===== src/rtl/common_lane_serializer.sv =====
// ============================================================================
// common_lane_serializer
//
// Accepts one wide word of up to LANE_COUNT lanes per upstream handshake and
// emits its valid lanes one per cycle, lowest index first, with valid/ready
// flow control on both sides. A new word can be taken on the same cycle the
// last lane of the current word is consumed, so back-to-back words stream
// without a bubble.
//
// Parameters:
//   LANE_WIDTH   bits per lane
//   LANE_COUNT   lanes per input word (at least 1)
//   COUNT_WIDTH  width of the count and index fields (must hold LANE_COUNT)
//
// Ports:
//   clk           clock, all state changes on the rising edge
//   reset         asynchronous active-low reset
//   flush         synchronous drop of the held word
//   prev_i_data   input word, lane k at [k*LANE_WIDTH +: LANE_WIDTH]
//   prev_i_count  number of valid lanes, starting at lane 0
//   prev_i_valid  upstream word valid
//   prev_o_ready  stage can take a word this cycle
//   next_o_data   current lane
//   next_o_index  index of the current lane within its word
//   next_o_last   current lane is the final valid lane of its word
//   next_o_valid  lane valid
//   next_i_ready  downstream accepts the lane
// ============================================================================
module common_lane_serializer #(
    parameter int LANE_WIDTH  = 32,
    parameter int LANE_COUNT  = 4,
    parameter int COUNT_WIDTH = 3
) (
    input  logic                             clk,
    input  logic                             reset,
    input  logic                             flush,
    input  logic [LANE_WIDTH*LANE_COUNT-1:0] prev_i_data,
    input  logic [COUNT_WIDTH-1:0]           prev_i_count,
    input  logic                             prev_i_valid,
    output logic                             prev_o_ready,
    output logic [LANE_WIDTH-1:0]            next_o_data,
    output logic [COUNT_WIDTH-1:0]           next_o_index,
    output logic                             next_o_last,
    output logic                             next_o_valid,
    input  logic                             next_i_ready
);

    typedef enum logic {
        ST_IDLE = 1'b0,
        ST_BUSY = 1'b1
    } state_t;

    localparam logic [COUNT_WIDTH-1:0] MAX_COUNT = COUNT_WIDTH'(LANE_COUNT);
    localparam logic [COUNT_WIDTH-1:0] ONE       = COUNT_WIDTH'(1);

    state_t                           state;
    logic [LANE_WIDTH*LANE_COUNT-1:0] held_data;
    logic [COUNT_WIDTH-1:0]           held_count;
    logic [COUNT_WIDTH-1:0]           lane_index;
    logic [COUNT_WIDTH-1:0]           clamped_count;
    logic                             busy;
    logic                             accept;
    logic                             lane_fire;

    // Oversized counts are clamped to the physical lane count so the index
    // can never walk past the last lane of the held word.
    always_comb begin
        clamped_count = prev_i_count;
        if (prev_i_count > MAX_COUNT) begin
            clamped_count = MAX_COUNT;
        end
    end

    assign busy         = (state == ST_BUSY);
    assign next_o_valid = busy & ~flush;
    assign next_o_index = lane_index;
    // With held_count == 0 the subtraction wraps to all ones, which the
    // index never reaches, so an empty or reset stage never reports last.
    assign next_o_last  = (lane_index == (held_count - ONE));

    // The next_i_ready & next_o_last term lets a new word load on the cycle
    // the final lane leaves; this is a combinational ready-to-ready path.
    assign prev_o_ready = reset & ~flush & (~busy | (next_i_ready & next_o_last));
    assign accept       = prev_i_valid & prev_o_ready;
    assign lane_fire    = next_o_valid & next_i_ready;

    // Select the current lane from the held word. Comparing against each
    // constant lane number avoids indexing with a wider-than-needed index.
    always_comb begin
        next_o_data = '0;
        for (int k = 0; k < LANE_COUNT; k++) begin
            if (lane_index == COUNT_WIDTH'(k)) begin
                next_o_data = held_data[k*LANE_WIDTH +: LANE_WIDTH];
            end
        end
    end

    // Main state register. Flush wins over everything and leaves the data
    // registers untouched; an accept only happens while idle or while the
    // last lane is leaving, so it simply overwrites the finished word.
    // Count-0 words are captured but leave the stage idle.
    always_ff @(posedge clk or negedge reset) begin
        if (!reset) begin
            state      <= ST_IDLE;
            held_data  <= '0;
            held_count <= '0;
            lane_index <= '0;
        end else if (flush) begin
            state      <= ST_IDLE;
            lane_index <= '0;
        end else if (accept) begin
            held_data  <= prev_i_data;
            held_count <= clamped_count;
            lane_index <= '0;
            state      <= (clamped_count != '0) ? ST_BUSY : ST_IDLE;
        end else if (lane_fire) begin
            if (next_o_last) begin
                state <= ST_IDLE;
            end else begin
                lane_index <= lane_index + ONE;
            end
        end
    end

endmodule


===== config.mk =====
export PLATFORM = ihp-sg13g2
export DESIGN_NAME = common_lane_serializer
export DESIGN_NICKNAME = d
export VERILOG_FILES = /design/src/rtl/common_lane_serializer.sv
export SDC_FILE = /design/constraint.sdc
export NUM_CORES = 1
export LEC_CHECK = 0
export BUFFER_PORTS_ARGS = -buffer_cell sg13g2_buf_2
export CELL_PAD_IN_SITES_DETAIL_PLACEMENT = 1
export CELL_PAD_IN_SITES_GLOBAL_PLACEMENT = 2
export CORE_UTILIZATION = 41
export DETAILED_ROUTE_END_ITERATION = 10
export GPL_TIMING_DRIVEN = 0
export PLACE_DENSITY_LB_ADDON = 0.1
export SLEW_MARGIN = 20
export SYNTH_ARGS = -nofsm -noshare
export SYNTH_HDL_FRONTEND = slang
export SYNTH_SLANG_ARGS = --single-unit

===== constraint.sdc =====
create_clock -name clk -period 2.62 [get_ports clk]
set_clock_uncertainty 0.1 [all_clocks]
set_input_delay 0.524 -clock clk [delete_from_list [all_inputs] [get_ports clk]]
set_output_delay 0.524 -clock clk [all_outputs]
set_load 0.005 [all_outputs]

==> results of run 1 <==
-- sequential cells by signal, indices dropped and copies added (netlist names) --
signal        cells
held_data       128
held_count        3
next_o_index      3
busy              1
-- cell usage in the layout, fill, tap and decap left out --
cell type and count:
a21oi_1 1, a21oi_2 1, a22oi_1 64, buf_1 57, buf_16 23, buf_2 180, buf_4 7, buf_8 35
dfrbpq_1 135, inv_1 12, mux2_1 130, nand2_1 34, nand2b_1 7, nand3_1 1, nand4_1 1, nor2_1 3
nor2b_1 1, nor3_1 10, nor3_2 3, o21ai_1 4, xnor2_1 4
-- power by group through the flow --
stage                     clock (mW)  combinational, mW  sequential [mW]
after floorplan                    0              0.452             3.57
after global placement             0              0.731             3.62
after detailed placement           0              0.775             3.62
after CTS                       2.58              0.783             3.61
after global routing            2.69              0.844             3.65
final                           2.57              0.770             3.61
-- worst max-delay path by stage --
stage                       to  slack (ps)  depth (start not counted)
6_report       next_o_data[12]         200                          7
5_1_grt        next_o_data[25]          20                          7
4_1_cts        next_o_data[25]          20                          8
3_5_place_dp     held_data[18]        -260                         12
3_3_place_gp     held_data[45]        -550                          8
2_1_floorplan     prev_o_ready        1080                          7
-- area by class of cell --
| cell class | count | area (µm²) | share of cell area [%] |
|---|---|---|---|
| multi-input cells | 264 | 3670 | 25.6 |
| clock buffers | 49 | 1500 | 10.5 |
| flip-flops and latches | 135 | 6610 | 46.0 |
| clock inverters | 7 | 38.1 | 0.265 |
| repair buffers | 222 | 1930 | 13.5 |
| inverters | 5 | 27.2 | 0.189 |
| plain buffers | 31 | 579 | 4.03 |
-- per-stage QoR --
stage               TNS, ps  hold WS (ps)  worst slack [ps]  power, mW
floorplan                 0           168              1080       4.02
global placement     -68700           182              -549       4.35
detailed placement   -10500           199              -263       4.40
CTS                       0           207              21.3       6.98
global route              0           203              17.9       7.18
finish                    0           202               197       6.95
-- per-layer routing --
layer   up-vias  track usage, %  share of wire (%)
Metal5        -               0               0.15
Metal4        2               0               0.30
Metal3       15            16.2                 46
Metal2     2110            23.3                 53
Metal1     2262               -                  -
-- cells in the mapped netlist --
cell / count / area share [%]
o21ai_1: 4 / 0.33
nand2b_1: 7 / 0.58
mux2_1: 130 / 22
nand3_1: 1 / 0.083
dfrbpq_1: 135 / 61
buf_16: 7 / 2.9
nand4_1: 1 / 0.10
buf_2: 2 / 0.17
nand2_1: 34 / 2.3
xnor2_1: 4 / 0.53
buf_4: 7 / 0.93
nor2_1: 3 / 0.20
nor3_1: 13 / 1.1
a21oi_1: 1 / 0.083
nor2b_1: 1 / 0.083
buf_8: 2 / 0.43
buf_1: 13 / 0.87
inv_1: 5 / 0.25
a21oi_2: 1 / 0.13
a22oi_1: 64 / 6.4
-- what timing repair did --
| action | 4_1_cts | 5_1_grt |
|---|---|---|
| setup endpoints to repair | 14 | 35 |
| resized for setup | 1 | 7 |
| setup buffers | 0 | 0 |
| pin swaps | 0 | 0 |
| endpoints found under the hold margin | 0 | 0 |
-- logic make-up (layout without fill, tap and decap cells) --
kind of cell / after synthesis / after routing / share of synthesized area [%]
flops: 135 / 135 / 60.8
mux: 130 / 130 / 21.7
compound gates: 70 / 70 / 6.94
simple gates: 60 / 60 / 4.41
buf+inv: 36 / 314 / 5.58
xor+xnor: 4 / 4 / 0.534
-- worst register-to-register path, stage by stage (launching register included) --
cell	delay [ps]
dfrbpq_1	190
buf_8	90
xnor2_1	120
mux2_1	150
o21ai_1	60
buf_2	110
a21oi_2	100
buf_8	120
buf_16	80
buf_2	260
buf_16	150
buf_1	250
mux2_1	230
==> flow_summary.yaml, run 1 <==
detailed_routing:
  drc: 0
  vias: 4389
  ant_nets: 0
  wl_um: 28200
  post_drt_wl_per_cell_um: 39.5
  drt_pass1_iterations: 4
  wl_metal4_um: 84
  routed-wl-metal3_um: 13000
  avgViaCountPerCell: 6.16
  drtIter0Drc: 158
  drt-metal2-wl_um: 15000
power:
  seqPwrFrac_pct: 51.9
  ir_drop_mv: 6.62
  p_leak_nw: 782
  pwr-share-clk_pct: 37.0
  pwr-share-comb_pct: 11.1
  intPower_mw: 5.72
  switching_share_pct: 17.6
  pwr_density_cell_nw_per_um2: 484
  p_sw_mw: 1.23
worst_setup_path:
  r2r-end: "held_data[19]"
  rr_worst_depth: 12
  crit_arrival_ps: 1800
  path_buf_inv: 4
  crit_chain: "buf_1 -> nor3_1 -> buf_1 -> buf_1 -> a22oi_1 -> nand2_1 -> buf_2"
  cp_top_family: "buffers and inverters"
  rrSetupSlack_ps: 490
  start_kind: "flip-flop"
  critPathMaxStageDelay_ps: 300
  crit_top_cell: "buf_1"
  crit_slowest_cell: "nor3_1"
  r2r_start: "next_o_index[2]"
  required_ps: 2000
  critical_path_class: "reg -> out"
  startpoint: "next_o_index[0]"
  cp-end-kind: "primary output"
  path_max_fanout: 8
cts:
  cts.sinks: 135
  cts-root-buf: "buf_8"
  htreeDepth: 5
  cts-buffers-inserted: 49
  clockBufferDepth: 3
  postCtsHoldBufs: 0
  clk_latency_ps: 370
  cts_tree: "built"
  clk_pin_slew_worst_paths_ps: 30
finish:
  syn2layout_area_growth_pct: 32.2
  finalInstanceArea_um2: 14400
  drive_gt1_share_pct: 34.9
  fillers: 1516
  finish.utilization_pct: 55.8
  nets: 844
  antenna_cells: 0
  stdcell_count: 713
floorplan:
  rows: 42
  die_w_um: 198
  n_tap_cell: 0
  core-area_um2: 25800
  io-pin-count: 174
  dieArea_um2: 39100
  fp.dieH_um: 198
  initial_core_util_pct: 42.2
sta:
  rsz0062_at_grt: "false"
  fmax_ghz: 0.413
  maxSlewViolCount: 0
  hold_viol: 0
  drv_fanout: 1
  finalCriticalPeriod_ps: 2420
  timing.final.crit_share_pct: 92.5
  setup_viol: 0
  slew_headroom_pct: 86.9
  tightest_slew_ps: 329
synthesis:
  synth_cells: 435
  synth.distinct_cells: 20
  ys_seq_area_share_pct: 60.8
  avgSynthCellArea_um2: 25.0
  ys_warn_count: 1
  syn_nets: 571
  synth_seq_cells: 135
  synth_area_um2: 10900
global_routing:
  grt-ovfl-total: 0
  grt_first_pass_wirelength_um: 41400
  antenna_found_initial: 0
  grtUsageTotal_pct: 9.71
  grt_pass1_vias: 5210
  grt_max_degree: 17
placement:
  gp_congestion: 0.548
  placed_cells: 657
  io_buffers: 173
  placed_cell_area_um2: 12800
  dp_hpwl_um: 22000
hold_path:
  hold_depth: 2
  hold_end: "held_count[0]"
  hold_path_startpoint: "held_count[0]"
  min_path_type: "reg -> reg"
flow_run:
  cap_violations: 0
status:
  violations: "fanout limit"
  status: "finished, violations left"
Note: power is estimated with default switching activity, not from simulation.
==> run 2, diff against run 1 <==
==> constraint.sdc (replaced) <==
create_clock -name clk -period 2.62 [get_ports clk]
set_clock_uncertainty 0.1 [all_clocks]
set_input_delay 0.393 -clock clk [delete_from_list [all_inputs] [get_ports clk]]
set_output_delay 0.393 -clock clk [all_outputs]
set_load 0.005 [all_outputs]
==> run 2 against run 1 <==
Net effect:
- the run still ends with fanout limit unresolved
- critical path depth up 1
- via count up 0.46%
- cell count unchanged
- wire length about the same
- sequential cell count unchanged
- global-route usage unchanged
- maximum frequency up 2.2%
- non-clock buffer count unchanged
- utilization down 0.085 points
- sequential power about the same
- critical endpoint unchanged
- largest cell class unchanged
- largest power group unchanged
==> flow_summary.yaml, run 2 (synthesized netlist as in run 1, its figures left out) <==
detailed_routing:
  ant_nets: 0
  routed-wl-metal3_um: 13100
  drtIter0Drc: 169
  avgViaCountPerCell: 6.18
  drt_pass1_iterations: 4
  drt-metal2-wl_um: 15000
  wl_um: 28200
  drc: 0
  vias: 4409
  post_drt_wl_per_cell_um: 39.5
  wl_metal4_um: 125
placement:
  dp_hpwl_um: 22000
  gp_congestion: 0.548
  pre_cts_ws_ps: -132
  io_buffers: 173
cts:
  clockBufferDepth: 3
  clk_latency_ps: 370
  postCtsHoldBufs: 0
  clk_pin_slew_worst_paths_ps: 30
  cts-root-buf: "buf_8"
  cts.sinks: 135
  cts_tree: "built"
  htreeDepth: 5
  cts-buffers-inserted: 49
floorplan:
  initial_core_util_pct: 42.2
  io-pin-count: 174
  die_w_um: 198
  rows: 42
  n_tap_cell: 0
  fp.dieH_um: 198
  dieArea_um2: 39100
  core-area_um2: 25800
worst_setup_path:
  rrSetupSlack_ps: 260
  required_ps: 2130
  path_max_fanout: 8
  crit_top_cell: "buf_1"
  crit_slowest_cell: "nor3_1"
  critical_path_class: "reg -> out"
  crit_chain: "buf_1 -> inv_1 -> nor3_1 -> buf_1 -> buf_1 -> a22oi_1 -> nand2_1 -> buf_2"
  start_kind: "flip-flop"
  critPathMaxStageDelay_ps: 320
  crit_arrival_ps: 1880
  cp-end-kind: "primary output"
global_routing:
  grt-ovfl-total: 0
  grtUsageTotal_pct: 9.71
  antenna_found_initial: 0
  grt_pass1_vias: 5210
  grt_max_degree: 17
  grt_first_pass_wirelength_um: 41400
sta:
  hold_viol: 0
  setup_slack_ps: 250
  tightest_slew_ps: 574
  fmax_ghz: 0.422
  finalCriticalPeriod_ps: 2370
  maxSlewViolCount: 0
  slew_headroom_pct: 77.1
  timing.final.crit_share_pct: 90.5
  setup_viol: 0
  whs_ps: 87.6
  rsz0062_at_grt: "false"
  drv_fanout: 1
finish:
  antenna_cells: 0
  top_register: "held_data"
  layout_common_cells: "176 x buf_2, 135 x dfrbpq_1, 130 x mux2_1, 64 x a22oi_1, 61 x buf_1"
  drive_gt1_share_pct: 34.1
  nets: 844
  syn2layout_area_growth_pct: 32.0
  layout_commonest_cell: "buf_2"
  largest_reg_flops: 128
power:
  ir_drop_mv: 6.62
  pwr_density_cell_nw_per_um2: 484
  p_leak_nw: 783
hold_path:
  min_path_type: "in -> reg"
flow_run:
  cap_violations: 0
status:
  status: "finished, violations left"
  violations: "fanout limit"
run 2: power by group:
group          switching, mW  internal [mW]
logic                  0.295          0.475
registers              0.174           3.43
clock network          0.753           1.81
run 2: layout make-up:
| type | count | area [µm²] |
|---|---|---|
| fill | 1518 | 11400 |
| timing repair buffer | 222 | 1930 |
| multi-input combinational | 264 | 3660 |
| sequential | 135 | 6610 |
| buffer | 31 | 579 |
| inverter | 5 | 27.2 |
| clock buffer | 49 | 1500 |
| clock inverter | 7 | 38.1 |
run 2: worst paths after layout:
path	startpoint	cells past startpoint	endpoint
worst max-delay path	next_o_index[0]	8	next_o_data[12]
worst min-delay path	flush	2	next_o_index[1]
worst max register to register	next_o_index[2]	12	held_data[19]
worst min register to register	held_count[0]	2	held_count[0]
max in group asynchronous	reset	4	held_data[49]
min in group asynchronous	reset	2	next_o_index[2]
run 2: routing by layer:
metal	track usage [%]	vias to the layer above	part of all wire (%)
Metal3	16.2	24	46
Metal4	0	0	0.44
Metal5	0	-	0
Metal1	-	2265	-
Metal2	23.3	2120	53
run 2: worst max-delay path: cells and delay by family (launching register included):
| family | cells | cell delay (ps) |
|---|---|---|
| and+or+nand+nor | 2 | 390 |
| DFF | 1 | 180 |
| AOI/OAI and AO/OA | 1 | 160 |
| buffers and inverters | 5 | 780 |
run 2: repair_timing:
action                                  CTS  global route
setup buffers                             0             0
endpoints found under the setup margin    0            19
gates resized for setup                   0             2
run 2: through the flow:
step,total power [mW],TNS [ps],cells,area [µm²],utilization [%]
2_1_floorplan,4.02,0,435,10900,-
3_3_place_gp,4.35,-50780,608,12400,48.3
3_5_place_dp,4.40,-4500,657,12800,49.7
4_1_cts,6.98,0,713,14300,55.7
5_1_grt,7.18,0,713,14300,55.7
6_report,6.95,0,713,14300,55.7
==> run 3, diff against run 2 <==
--- a/config.mk
+++ b/config.mk
@@ -8,6 +8,7 @@
 export BUFFER_PORTS_ARGS = -buffer_cell sg13g2_buf_2
 export CELL_PAD_IN_SITES_DETAIL_PLACEMENT = 1
 export CELL_PAD_IN_SITES_GLOBAL_PLACEMENT = 2
+export CORE_MARGIN = 24
 export CORE_UTILIZATION = 41
 export DETAILED_ROUTE_END_ITERATION = 10
 export GPL_TIMING_DRIVEN = 0
==> run 3 against run 2 <==
Net effect:
- die area up 14%
- design area about the same
- first-iteration DRC count down 22%
- maximum frequency down 0.67%
- wire length up 5.3%
- combinational power about the same
- the run still ends with fanout limit unresolved
- register-to-register slack better by 220 ps
==> flow_summary.yaml, run 3 (synthesized netlist as in run 1, its figures left out) <==
cts:
  cts.sinks: 135
  cts_setup_buffers: 0
  htreeDepth: 5
  clockBufferDepth: 3
  cts_tree: "built"
  clk_latency_ps: 360
  postCtsHoldBufs: 0
  clk_pin_slew_worst_paths_ps: 20
  cts-root-buf: "buf_8"
  cts-buffers-inserted: 49
floorplan:
  core-area_um2: 25800
  fp.dieH_um: 211
  dieArea_um2: 44500
  rows: 42
  n_tap_cell: 0
  initial_core_util_pct: 42.1
  io-pin-count: 174
  die_w_um: 211
worst_setup_path:
  required_ps: 2770
  critical_path_class: "in -> reg"
  start_kind: "input port"
  crit_arrival_ps: 2530
  rr_worst_depth: 12
  r2r_start: "next_o_index[2]"
  cp-end-kind: "flip-flop"
  startpoint: "reset"
  rrSetupSlack_ps: 480
  crit_path_end: "held_data[20]"
  path_max_fanout: 8
  r2r-end: "held_data[31]"
detailed_routing:
  avgViaCountPerCell: 6.23
  ant_nets: 0
  post_drt_wl_per_cell_um: 41.6
  drc: 0
  drt_pass1_iterations: 4
  drtIter0Drc: 131
  vias: 4443
  wl_um: 29700
sta:
  hold_viol: 0
  finalCriticalPeriod_ps: 2390
  drv_fanout: 1
  setup_viol: 0
  slew_headroom_pct: 87.0
  maxSlewViolCount: 0
  fmax_ghz: 0.419
  tightest_slew_ps: 326
  setup_slack_ps: 234
  timing.final.crit_share_pct: 91.1
  rsz0062_at_grt: "false"
finish:
  fillers: 1550
  finish.utilization_pct: 55.5
  antenna_cells: 0
  finalInstanceArea_um2: 14400
  drive_gt1_share_pct: 34.2
  layout_common_cells: "177 x buf_2, 135 x dfrbpq_1, 130 x mux2_1, 64 x a22oi_1, 60 x buf_1"
  layout_commonest_cell: "buf_2"
  stdcell_count: 713
  nets: 844
  top_register: "held_data"
  syn2layout_area_growth_pct: 32.0
  largest_reg_flops: 128
global_routing:
  gr-usage-metal4_pct: 0
  use_metal3_pct: 15.0
  grtUsageTotal_pct: 8.87
  grt_max_degree: 17
  grt_first_pass_wirelength_um: 42900
  grt-busiest-layer: "Metal2"
  antenna_found_initial: 0
  grt-ovfl-total: 0
  grt_pass1_vias: 5245
  use_metal2_pct: 21.0
placement:
  io_buffers: 173
  dp_hpwl_um: 23200
  placed_cell_area_um2: 12800
  gp_congestion: 0.544
  pre_cts_ws_ps: -351
  placed_cells: 657
hold_path:
  hold_path_startpoint: "flush"
  min_path_type: "in -> reg"
power:
  p_total_mw: 6.97
  ir_drop_mv: 6.68
  pwr_density_cell_nw_per_um2: 485
  p_leak_nw: 783
status:
  status: "finished, violations left"
  violations: "fanout limit"
flow_run:
  cap_violations: 0
[run 3: changes by cell type in the layout (fill, tap and decap cells not counted)]
cell and change:
buf_1 -1, buf_2 +1
[run 3: power breakdown]
group	total [mW]	switching, mW	internal, mW
Sequential	3.61	0.179	3.43
Clock	2.58	0.764	1.82
Combinational	0.771	0.298	0.473
[run 3: metrics by stage]
step	setup TNS [ps]	hold WS, ps
after floorplan	0	168
after global placement	-53390	183
after detailed placement	-15310	196
after CTS	0	73.5
after global routing	0	62.5
final	0	97.6
[run 3: layer usage]
layer	up-vias	wire length (µm)
Metal5	-	0
Metal4	0	87
Metal3	17	14000
Metal2	2162	15600
Metal1	2264	-
[run 3: how the worst min path moves through the flow]
stage                       to  slack, ps  cells after the start
4_1_cts        next_o_index[1]         70                      2
6_report       next_o_index[1]        100                      2
3_3_place_gp     held_count[0]        180                      2
3_5_place_dp     held_count[1]        200                      2
2_1_floorplan    held_count[0]        170                      2
5_1_grt          held_data[70]         60                      2
[run 3: worst max-delay path, cell delays in order]
cell,delay [ps]
buf_2,70
buf_1,160
buf_1,240
buf_1,260
nand2b_1,160
nor3_1,150
a21oi_2,120
buf_8,110
buf_16,80
buf_2,220
buf_16,140
buf_1,220
mux2_1,190
[run 3: area by class of cell]
type,instances,area [µm²],area share [%]
Sequential cell,135,6610,46.1
Multi-Input combinational cell,264,3660,25.5
Timing Repair Buffer,222,1930,13.4
Clock buffer,49,1500,10.5
Buffer,31,579,4.03
Clock inverter,7,38.1,0.266
Inverter,5,27.2,0.190
[run 3: repair_timing]
item / 4_1_cts / 5_1_grt
gates resized for setup: 0 / 3
endpoints found under the setup margin: 0 / 57
hold endpoints to repair: 0 / 0
